## config.mk

```make
export PLATFORM = ihp-sg13g2
export DESIGN_NAME = mem_arbiter
export DESIGN_NICKNAME = d
export VERILOG_FILES = /design/src/rtl/mem_arbiter.sv
export SDC_FILE = /design/constraint.sdc
export NUM_CORES = 1
export LEC_CHECK = 0
export ABC_AREA = 0
export BUFFER_PORTS_ARGS = -buffer_cell sg13g2_buf_4
export CAP_MARGIN = 20
export CORE_MARGIN = 25
export CORE_UTILIZATION = 35
export CTS_CLUSTER_SIZE = 5
export DETAILED_ROUTE_END_ITERATION = 7
export GPL_ROUTABILITY_DRIVEN = 0
export PLACE_DENSITY_LB_ADDON = 0.12
export SYNTH_ARGS = -nofsm -noshare
export SYNTH_HDL_FRONTEND = slang
export SYNTH_SLANG_ARGS = --single-unit
export TNS_END_PERCENT = 50
```

## constraint.sdc

```tcl
create_clock -name clock -period 1.13 [get_ports clock]
set_input_delay 0.226 -clock clock [delete_from_list [all_inputs] [get_ports clock]]
set_output_delay 0.226 -clock clock [all_outputs]
set_load 0.005 [all_outputs]
```

## src/rtl/mem_arbiter.sv

```systemverilog
// mem_arbiter: round-robin two-port arbiter owning a 2**ADDR_W x DATA_W memory array
module mem_arbiter #(
  parameter int ADDR_W = 5,
  parameter int DATA_W = 8
) (
  input  logic              clock,
  input  logic              reset,
  input  logic              req0,
  input  logic              we0,
  input  logic [ADDR_W-1:0] addr0,
  input  logic [DATA_W-1:0] wdata0,
  output logic              ack0,
  output logic [DATA_W-1:0] rdata0,
  input  logic              req1,
  input  logic              we1,
  input  logic [ADDR_W-1:0] addr1,
  input  logic [DATA_W-1:0] wdata1,
  output logic              ack1,
  output logic [DATA_W-1:0] rdata1,
  output logic [1:0]        gnt,
  output logic              busy
);
  typedef enum logic [1:0] {IDLE, ACCESS, RESP} state_t;
  state_t state;
  logic [DATA_W-1:0] mem [2**ADDR_W];
  logic own, last_gnt, we_q, pick;
  logic [ADDR_W-1:0] addr_q;
  logic [DATA_W-1:0] wdata_q;
  assign pick = (req0 & req1) ? ~last_gnt : req1;
  // array is never cleared; a reset on the access edge suppresses the write
  always_ff @(posedge clock)
    if (!reset && state == ACCESS && we_q) mem[addr_q] <= wdata_q;
  always_ff @(posedge clock) begin
    if (reset) begin
      state    <= IDLE;
      gnt      <= 2'b00;
      busy     <= 1'b0;
      ack0     <= 1'b0;
      ack1     <= 1'b0;
      rdata0   <= '0;
      rdata1   <= '0;
      last_gnt <= 1'b1;
      own      <= 1'b0;
      we_q     <= 1'b0;
      addr_q   <= '0;
      wdata_q  <= '0;
    end else begin
      case (state)
        IDLE: if (req0 | req1) begin
          own      <= pick;
          last_gnt <= pick;
          we_q     <= pick ? we1 : we0;
          addr_q   <= pick ? addr1 : addr0;
          wdata_q  <= pick ? wdata1 : wdata0;
          gnt      <= pick ? 2'b10 : 2'b01;
          busy     <= 1'b1;
          state    <= ACCESS;
        end
        ACCESS: begin
          if (!we_q && own) rdata1 <= mem[addr_q];
          if (!we_q && !own) rdata0 <= mem[addr_q];
          ack0  <= ~own;
          ack1  <= own;
          state <= RESP;
        end
        default: begin
          ack0  <= 1'b0;
          ack1  <= 1'b0;
          gnt   <= 2'b00;
          busy  <= 1'b0;
          state <= IDLE;
        end
      endcase
    end
  end
endmodule

```

==> results of run 1 <==
## logic make-up (layout without fill, tap and decap cells)
family                 count (synthesis)  in the layout
AND/OR/NAND/NOR                      236            236
flip-flops                           300            300
other                                  1            300
buffers and inverters                123            398
multiplexers                         381            381
AO/OA/AOI/OAI                         94             94
## repair_timing
action,in CTS,in global routing
pin swaps,50,42
resized for setup,141,42
endpoints found under the hold margin,11,1
hold buffers,10,1
endpoints found under the setup margin,293,292
setup buffers,18,11
gates cloned,0,0
## per-layer routing
layer | global-route usage, % | vias to the layer above | share of wire, %
Metal1 | - | 5102 | -
Metal2 | 15.8 | 4251 | 52
Metal3 | 12.4 | 38 | 48
Metal4 | 0.0328 | 0 | 0.86
Metal5 | 0 | - | 0
## metrics by stage
| step | TNS (ns) | setup WS, ns | total power, mW | utilization (%) |
|---|---|---|---|---|
| final | -27.06 | -0.223 | 31.5 | 49.3 |
| after global routing | -50.27 | -0.280 | 32.4 | 49.3 |
| after CTS | -29.49 | -0.213 | 31.6 | 48.7 |
| after detailed placement | -59.92 | -0.451 | 16.9 | 42.1 |
| after global placement | -58.27 | -0.454 | 16.9 | 42.1 |
| after floorplan | -3.63 | -0.0603 | 16.0 | - |
## cell type report
class | instances | area [µm²]
clock buffer | 81 | 3650
fill | 3954 | 37000
inverter | 6 | 45.4
multi-input combinational | 711 | 10500
sequential | 300 | 14700
tie | 300 | 2180
timing repair buffer | 311 | 4800
## synthesized netlist by cell type, drive strengths merged
master	n
mux2	374
dfrbpq	300
buf	117
nor2	106
o21ai	44
nand2	40
a21oi	36
nor4	35
nor2b	16
a22oi	14
nor3	13
nand2b	10
mux4	7
inv	6
and2	4
nand3	3
or2	3
and4	2
nand4	2
and3	1
or3	1
tiehi	1
## how the worst max path moves through the flow
| stage | end | cells after the start | start | slack [ns] |
|---|---|---|---|---|
| after detailed placement | rdata0[4] | 6 | flop | -0.45 |
| after floorplan | mem[31][0] | 8 | we_q | -0.06 |
| final | rdata1[7] | 8 | flop | -0.22 |
| after CTS | rdata0[4] | 7 | flop | -0.21 |
| after global placement | rdata1[4] | 6 | flop | -0.45 |
| after global routing | rdata1[6] | 8 | flop | -0.28 |
## sequential cells by signal, summed over array words and instances, names as in the netlist, named ones only
signal    count
mem         256
rdata0        8
rdata1        8
wdata_q       8
addr_q        5
gnt           2
state         2
ack0          1
ack1          1
busy          1
last_gnt      1
own           1
we_q          1
## critical path: stages (launching register included)
cell	delay, ns
dfrbpq_2	0.22
buf_8	0.10
buf_16	0.07
buf_1	0.08
mux2_1	0.14
nor2_1	0.04
nor4_2	0.35
nor4_2	0.15
a21oi_1	0.08
## power groups by stage
stage | Combinational (mW) | Sequential (mW) | Clock [mW]
finish | 2.35 | 14.8 | 14.3
global route | 2.55 | 14.9 | 15.0
CTS | 2.26 | 14.8 | 14.5
detailed placement | 2.00 | 14.9 | 0
global placement | 1.99 | 14.9 | 0
floorplan | 1.13 | 14.9 | 0
==> impl_metrics.csv, run 1 <==
group,metric,value,unit
status,outcome,"finished, violations left",
run,drv_cap,0,
grt,grtUsageTotal,6.99,%
floorplanning,ios,53,
setup_path,r2r_cells,8,
sta,skew,0.00843,ns
sta,grt_setup_unrepaired,"yes",
min_path,hold_path_depth,3,
clock_network,clockBufferDepth,3,
finish,antenna_cells,0,
floorplanning,die_h,322,µm
floorplanning,chipWidth,322,µm
logic_synthesis,synth_area,26000,µm²
logic_synthesis,ys_warn_count,1,
sta,timing.final.crit_share,120,%
setup_path,r2r_setup_slack,-0.22,ns
power_and_ir_drop,p_int,26.2,mW
logic_synthesis,synth_area_leaders,"dfrbpq_1 (57%), mux2_1 (26%), nor2_1 (2.9%)",
logic_synthesis,yosys-mux-area-fraction,27.2,%
routing,wl_metal2,28300,µm
clock_network,h-tree-depth,4,
logic_synthesis,synth_comb_area_leader,"multiplexers",
setup_path,path_class,"flop to flop",
clock_network,clk_latency,0.40,ns
sta,fmax,0.739,GHz
clock_network,cts_made_buffers,77,
place,dpl_cell_area,30700,µm²
min_path,min_from,"wdata0[5]",
place,io_buffer_count,52,
logic_synthesis,ys_ff_latch,300,
logic_synthesis,synth_xor_area_share,0,%
setup_path,endpoint_kind,"flop",
routing,dr.pass1.iters,4,
finish,drive_gt1_share,24.3,%
grt,grt_pass1_vias,10600,
power_and_ir_drop,switching_share,16.7,%
sta,whs,0.0459,ns
grt,antenna_found_initial,1,
clock_network,clkTransAtPathRegs,0.02,ns
sta,max-slew-margin-rel,84.9,%
floorplanning,rows,71,
sta,setup_viol,285,
clock_network,cts_sinks,300,
finish,fin_area,35900,µm²
logic_synthesis,synth_top_area_share,56.6,%
sta,hold_violations,0,
logic_synthesis,synth_seq_area_share,56.6,%
power_and_ir_drop,power_density,878,nW/µm²
grt,gr-total-overflow,0,
floorplanning,core_area,72900,µm²
sta,slew_violations,0,
setup_path,start_kind,"flop",
logic_synthesis,synth-compound-area-share,3.38,%
setup_path,r2r_end,"rdata1[7]",
clock_network,cts-root-buf,"buf_8",
setup_path,crit_required,1.40,ns
routing,drc,0,
min_path,holdPathEnd,"wdata_q[5]",
sta,setup_ws,-0.223,ns
finish,layout_commonest_cell,"mux2_1",
logic_synthesis,synth.distinct_cells,31,
logic_synthesis,synth_area_per_cell,22.9,µm²
routing,ant_nets,0,
finish,final_nets,1739,
power_and_ir_drop,power.leakage,2630,nW
finish,mostFrequentLayoutCells,"mux2_1 (374), tiehi (300), dfrbpq_1 (293)",
routing,drt-total-wl,54800,µm
routing,drtIter0Drc,361,
power_and_ir_drop,seqPwrFrac,47.1,%
status,violations,"max-fanout violations, negative setup slack",
place,dp_hpwl,41100,µm
sta,drv_fanout,1,
logic_synthesis,synth-simple-area-share,7.74,%
power_and_ir_drop,p_clk_share,45.5,%
sta,worst_pin_slew,0.378,ns
power_and_ir_drop,ir_drop,8950,µV
grt,grt_max_degree,17,
place,placedCellCount,1602,
power_and_ir_drop,switching_power,5.27,mW
logic_synthesis,synth_cells,1135,
floorplanning,die_area,104000,µm²
routing,wl_metal4,472,µm
sta,period_minus_slack,1.35,ns
finish,area_growth_syn_to_layout,38.3,%
logic_synthesis,yosysTopAreaCell,"dfrbpq_1",
floorplanning,tap_cells,0,
setup_path,path_max_fanout,3,
routing,viasPerCell,5.50,
floorplanning,start_util,35.6,%
routing,metal3RoutedLength,26000,µm
setup_path,critical_path_arrival,1.63,ns
min_path,hold_path.class,"input port to flop",
finish,final_cells,1709,
power_and_ir_drop,power_frac_comb,7.5,%
routing,vias,9391,
routing,drt-wirelength-per-cell,32.1,µm
grt,grt_pass1_wl,81100,µm
clock_network,cts_tree,"built",
Note: power is estimated with default switching activity, not from simulation.
==> run 2: changes to the inputs <==
- BUFFER_PORTS_ARGS: -buffer_cell sg13g2_buf_4 -> -buffer_cell sg13g2_buf_2
==> run 2 against run 1 <==
  * The run still ends with max-fanout violations, negative setup slack unresolved
  * Hold slack better by 0.0070 ns
  * Die area unchanged
  * Critical path depth unchanged
  * Maximum frequency down 1.7%
  * Largest cell class unchanged
  * Power down 0.16%
  * Combinational power down 3%
  * Non-clock buffer count up 8
==> impl_metrics.csv, run 2 (same netlist as run 1, synthesis figures left out) <==
group,metric,value,unit
sta,drv_fanout,1,
sta,setup_viol,240,
sta,fmax,0.726,GHz
run,drv_cap,0,
floorplanning,core_area,72900,µm²
setup_path,crit_cells,8,
floorplanning,die_h,322,µm
sta,max-slew-margin-rel,84.9,%
finish,layout_commonest_cell,"mux2_1",
sta,setup_tns,-16.46,ns
status,violations,"max-fanout violations, negative setup slack",
sta,grt_setup_unrepaired,"yes",
routing,drt-total-wl,55000,µm
setup_path,endpoint_kind,"flop",
setup_path,path_max_fanout,8,
power_and_ir_drop,power_density,885,nW/µm²
grt,antenna_found_initial,0,
floorplanning,ios,53,
place,place_ws,-0.703,ns
finish,final_nets,1747,
clock_network,cts_tree,"built",
sta,slew_violations,0,
routing,drc,0,
sta,skew,0.00645,ns
routing,drt-wirelength-per-cell,32.0,µm
power_and_ir_drop,finalPower,31.5,mW
grt,gr-total-overflow,0,
routing,ant_nets,0,
min_path,hold_path.class,"input port to flop",
sta,period_minus_slack,1.38,ns
setup_path,cp_common_cell,"nor4_2",
setup_path,cp.buffers_inverters,3,
status,outcome,"finished, violations left",
power_and_ir_drop,power.leakage,2640,nW
clock_network,h-tree-depth,4,
setup_path,crit_chain,"buf_2 -> buf_8 -> buf_16 -> mux2_1 -> nor2_2 -> nor4_2 -> nor4_2 -> a21oi_1",
routing,dr.pass1.iters,4,
finish,largest_reg_flops,256,
setup_path,slowest_delay,0.34,ns
grt,grtUsageTotal,6.95,%
grt,grt_pass1_wl,80300,µm
routing,vias,9416,
sta,hold_violations,0,
clock_network,cts_sinks,300,
routing,drtIter0Drc,383,
floorplanning,tap_cells,0,
finish,regMostFlops,"mem",
place,io_buffer_count,52,
setup_path,r2r_cells,8,
setup_path,cp_slowest_cell,"nor4_2",
sta,timing.final.crit_share,122,%
power_and_ir_drop,ir_drop,11700,µV
finish,antenna_cells,0,
finish,mostFrequentLayoutCells,"mux2_1 (374), tiehi (300), dfrbpq_1 (291)",
place,dp_hpwl,40800,µm
setup_path,crit_required,1.40,ns
finish,fill_cells,3984,
finish,drive_gt1_share,24.2,%
grt,grt_max_degree,17,
sta,worst_pin_slew,0.378,ns
clock_network,clkTransAtPathRegs,0.02,ns
setup_path,critPathTopFamily,"simple AND/OR/NAND/NOR gates",
floorplanning,chipWidth,322,µm
finish,area_growth_syn_to_layout,37.0,%
sta,whs,0.0529,ns
setup_path,start_kind,"flop",
clock_network,clk_latency,0.40,ns
clock_network,cts_made_buffers,77,
clock_network,cts-root-buf,"buf_8",
floorplanning,start_util,35.6,%
floorplanning,rows,71,
floorplanning,die_area,104000,µm²
routing,viasPerCell,5.48,
min_path,hold_path_depth,3,
setup_path,critical_path_arrival,1.65,ns
setup_path,path_class,"flop to flop",
clock_network,clockBufferDepth,3,
grt,grt_pass1_vias,10500,
sta,setup_ws,-0.247,ns
run 2: worst paths after layout:
kind	start	to	slack, ns
max	flop	rdata0[0]	-0.25
min	wdata0[6]	wdata_q[6]	0.05
max reg2reg	flop	rdata0[0]	-0.25
min reg2reg	gnt[1]	gnt[1]	0.30
run 2: what timing repair did:
action                                  CTS  global route
setup buffers                            21            22
endpoints found under the hold margin    11             0
endpoints found under the setup margin  290           291
resized for setup                       116            61
hold buffers                             15             0
pin swaps                                50            36
run 2: tightest hold or removal path: cells and delay by family:
family / cells / cell delay (ns)
buffers and inverters: 1 / 0.06
AO/OA/AOI/OAI: 2 / 0.12
run 2: power breakdown:
part | total (mW) | internal (mW) | switching, mW
clock network | 14.4 | 10.3 | 4.03
logic | 2.29 | 1.15 | 1.13
registers | 14.8 | 14.7 | 0.122
run 2: area by class of cell:
class                           instances  area, µm²  share of cell area [%]
Tie cell                              300       2180                    6.12
Clock buffer                           81       3650                    10.3
Timing Repair Buffer                  319       4500                    12.7
Inverter                                6       43.5                   0.122
Sequential cell                       300      14700                    41.4
Multi-Input combinational cell        711      10500                    29.5
run 2: metal layers:
metal   global-route usage [%]  up-vias  routed length, µm
Metal3                    12.4       50              26100
Metal2                    15.7     4263              28500
Metal1                       -     5101                  -
Metal5                       0        -                  3
Metal4                       0        2                379
run 2: through the flow:
stage	util [%]	std cells	instance area, µm²
2_1_floorplan	-	1434	28200
3_3_place_gp	41.6	1597	30300
3_5_place_dp	41.6	1597	30300
4_1_cts	48.1	1705	35100
5_1_grt	48.8	1717	35600
6_report	48.8	1717	35600
==> run 3: changes to the inputs <==
- HOLD_SLACK_MARGIN: not set -> 0.08
- PLACE_DENSITY: not set -> 0.56
- PLACE_DENSITY_LB_ADDON: 0.12 -> not set
==> run 3 against run 2 <==
  * The run still ends with max-fanout violations, negative setup slack unresolved
  * Worst setup slack better by 0.0097 ns
  * Combinational power is 5% higher
  * Via count increased by 3.2%
  * Register-to-register slack is essentially flat
  * Maximum frequency is 0.71% higher
  * Hold slack improved by 0.095 ns
  * Count of clock-buffer cells in the layout did not move
  * Non-clock buffer count rose by 16
==> impl_metrics.csv, run 3 (same netlist as run 1, synthesis figures left out) <==
group,metric,value,unit
finish,multi_input_area,10600,µm²
setup_path,crit_required,1.39,ns
routing,ant_nets,0,
place,placedCellCount,1604,
status,outcome,"finished, violations left",
power_and_ir_drop,power.leakage,2620,nW
finish,regArea,14700,µm²
finish,postLayoutCoreUtil,49.4,%
min_path,hold_path.class,"input port to flop",
clock_network,cts_made_buffers,77,
clock_network,clockBufferDepth,3,
finish,area_growth_syn_to_layout,38.7,%
grt,antenna_found_initial,1,
finish,layout_commonest_cell,"mux2_1",
floorplanning,ios,53,
sta,period_minus_slack,1.37,ns
routing,wl_metal2,28600,µm
floorplanning,start_util,35.6,%
sta,setup_tns,-30.75,ns
sta,grt_setup_unrepaired,"yes",
routing,drt-wirelength-per-cell,31.7,µm
power_and_ir_drop,ir_drop,12100,µV
power_and_ir_drop,p_clk_share,45.4,%
sta,slew_violations,0,
finish,largest_reg_flops,256,
routing,viasPerCell,5.61,
sta,drv_fanout,1,
grt,gr-total-overflow,0,
finish,final_nets,1763,
sta,worst_pin_slew,0.462,ns
place,io_buffer_count,52,
sta,setup_ws,-0.237,ns
floorplanning,die_h,322,µm
setup_path,r2r_setup_slack,-0.24,ns
power_and_ir_drop,p_int,26.3,mW
run,drv_cap,0,
routing,metal3RoutedLength,25800,µm
routing,drt-total-wl,54900,µm
clock_network,clkTransAtPathRegs,0.02,ns
routing,wl_metal4,439,µm
clock_network,cts-root-buf,"buf_8",
sta,skew,0.00927,ns
sta,hold_violations,0,
clock_network,cts_tree,"built",
floorplanning,core_area,72900,µm²
grt,grtUsageTotal,6.93,%
setup_path,path_max_fanout,8,
routing,drtIter0Drc,386,
finish,fill_cells,3937,
finish,final_cells,1733,
setup_path,endpoint,"rdata0[5]",
status,violations,"max-fanout violations, negative setup slack",
sta,max-slew-margin-rel,81.6,%
routing,vias,9721,
grt,grt_pass1_wl,81200,µm
power_and_ir_drop,power_frac_comb,7.6,%
clock_network,cts_sinks,300,
setup_path,r2r_cells,9,
setup_path,r2r_end,"rdata0[5]",
setup_path,endpoint_kind,"flop",
grt,grt_max_degree,17,
sta,fmax,0.732,GHz
finish,mostFrequentLayoutCells,"mux2_1 (370), tiehi (300), dfrbpq_1 (296)",
setup_path,critical_path_arrival,1.63,ns
place,place_ws,-0.669,ns
clock_network,h-tree-depth,4,
floorplanning,die_area,104000,µm²
finish,drive_gt1_share,24.1,%
power_and_ir_drop,switching_share,16.8,%
routing,drc,0,
clock_network,clk_latency,0.40,ns
floorplanning,rows,71,
finish,regMostFlops,"mem",
sta,timing.final.crit_share,121,%
routing,dr.pass1.iters,4,
power_and_ir_drop,finalPower,31.6,mW
power_and_ir_drop,seqPwrFrac,47.0,%
finish,antenna_cells,0,
floorplanning,tap_cells,0,
place,dp_hpwl,40500,µm
setup_path,start_kind,"flop",
setup_path,path_class,"flop to flop",
power_and_ir_drop,switching_power,5.31,mW
sta,setup_viol,292,
power_and_ir_drop,power_density,877,nW/µm²
grt,grt_pass1_vias,10600,
floorplanning,chipWidth,322,µm
[run 3: changes by cell type in the layout (fill, tap and decap cells not counted), sizes merged]
cell | before | now
dlygate4sd3 | 15 | 25
buf | 385 | 391
[run 3: final cells by class]
class,instances,share of cell area (%)
Sequential cell,300,40.8
Clock buffer,81,10.1
Inverter,6,0.126
Multi-Input combinational cell,711,29.4
Tie cell,300,6.05
Timing Repair Buffer,335,13.4
[run 3: how the worst min path moves through the flow]
stage,start,cells after the start,endpoint,slack (ns)
after floorplan,busy,2,busy,0.29
after global placement,busy,2,busy,0.30
after detailed placement,busy,2,busy,0.30
after CTS,addr0[1],3,addr_q[1],0.09
after global routing,addr0[1],3,addr_q[1],0.11
final,addr0[1],3,addr_q[1],0.15
[run 3: worst max-delay path: stages, from the launching register on]
cell and delay, ns:
dfrbpq_2 0.20, buf_8 0.11, buf_8 0.08, buf_16 0.07, buf_8 0.06, mux2_1 0.15
nor2_1 0.07, nor4_1 0.08, nor4_2 0.29, a21oi_1 0.11
[run 3: routing by layer]
metal | part of all wire [%] | track usage [%]
Metal2 | 52 | 16.1
Metal3 | 47 | 12.0
Metal4 | 0.80 | 0
Metal5 | 0.0073 | 0
[run 3: stage by stage]
step	hold WS (ns)	area (µm²)
2_1_floorplan	0.292	28200
3_3_place_gp	0.298	30300
3_5_place_dp	0.301	30300
4_1_cts	0.0922	35700
5_1_grt	0.108	36000
6_report	0.148	36000
[run 3: power by group through the flow]
stage,clock network (mW),logic (mW),registers [mW]
after floorplan,0,1.13,14.9
after global placement,0,1.90,14.9
after detailed placement,0,1.90,14.9
after CTS,14.4,2.34,14.8
after global routing,14.9,2.59,14.9
final,14.3,2.41,14.8
[run 3: timing repair]
action	4_1_cts	5_1_grt
endpoints found under the setup margin	293	294
setup buffers	24	13
pin swaps	74	38
hold buffers	25	0
hold endpoints to repair	18	0
resized for setup	168	44
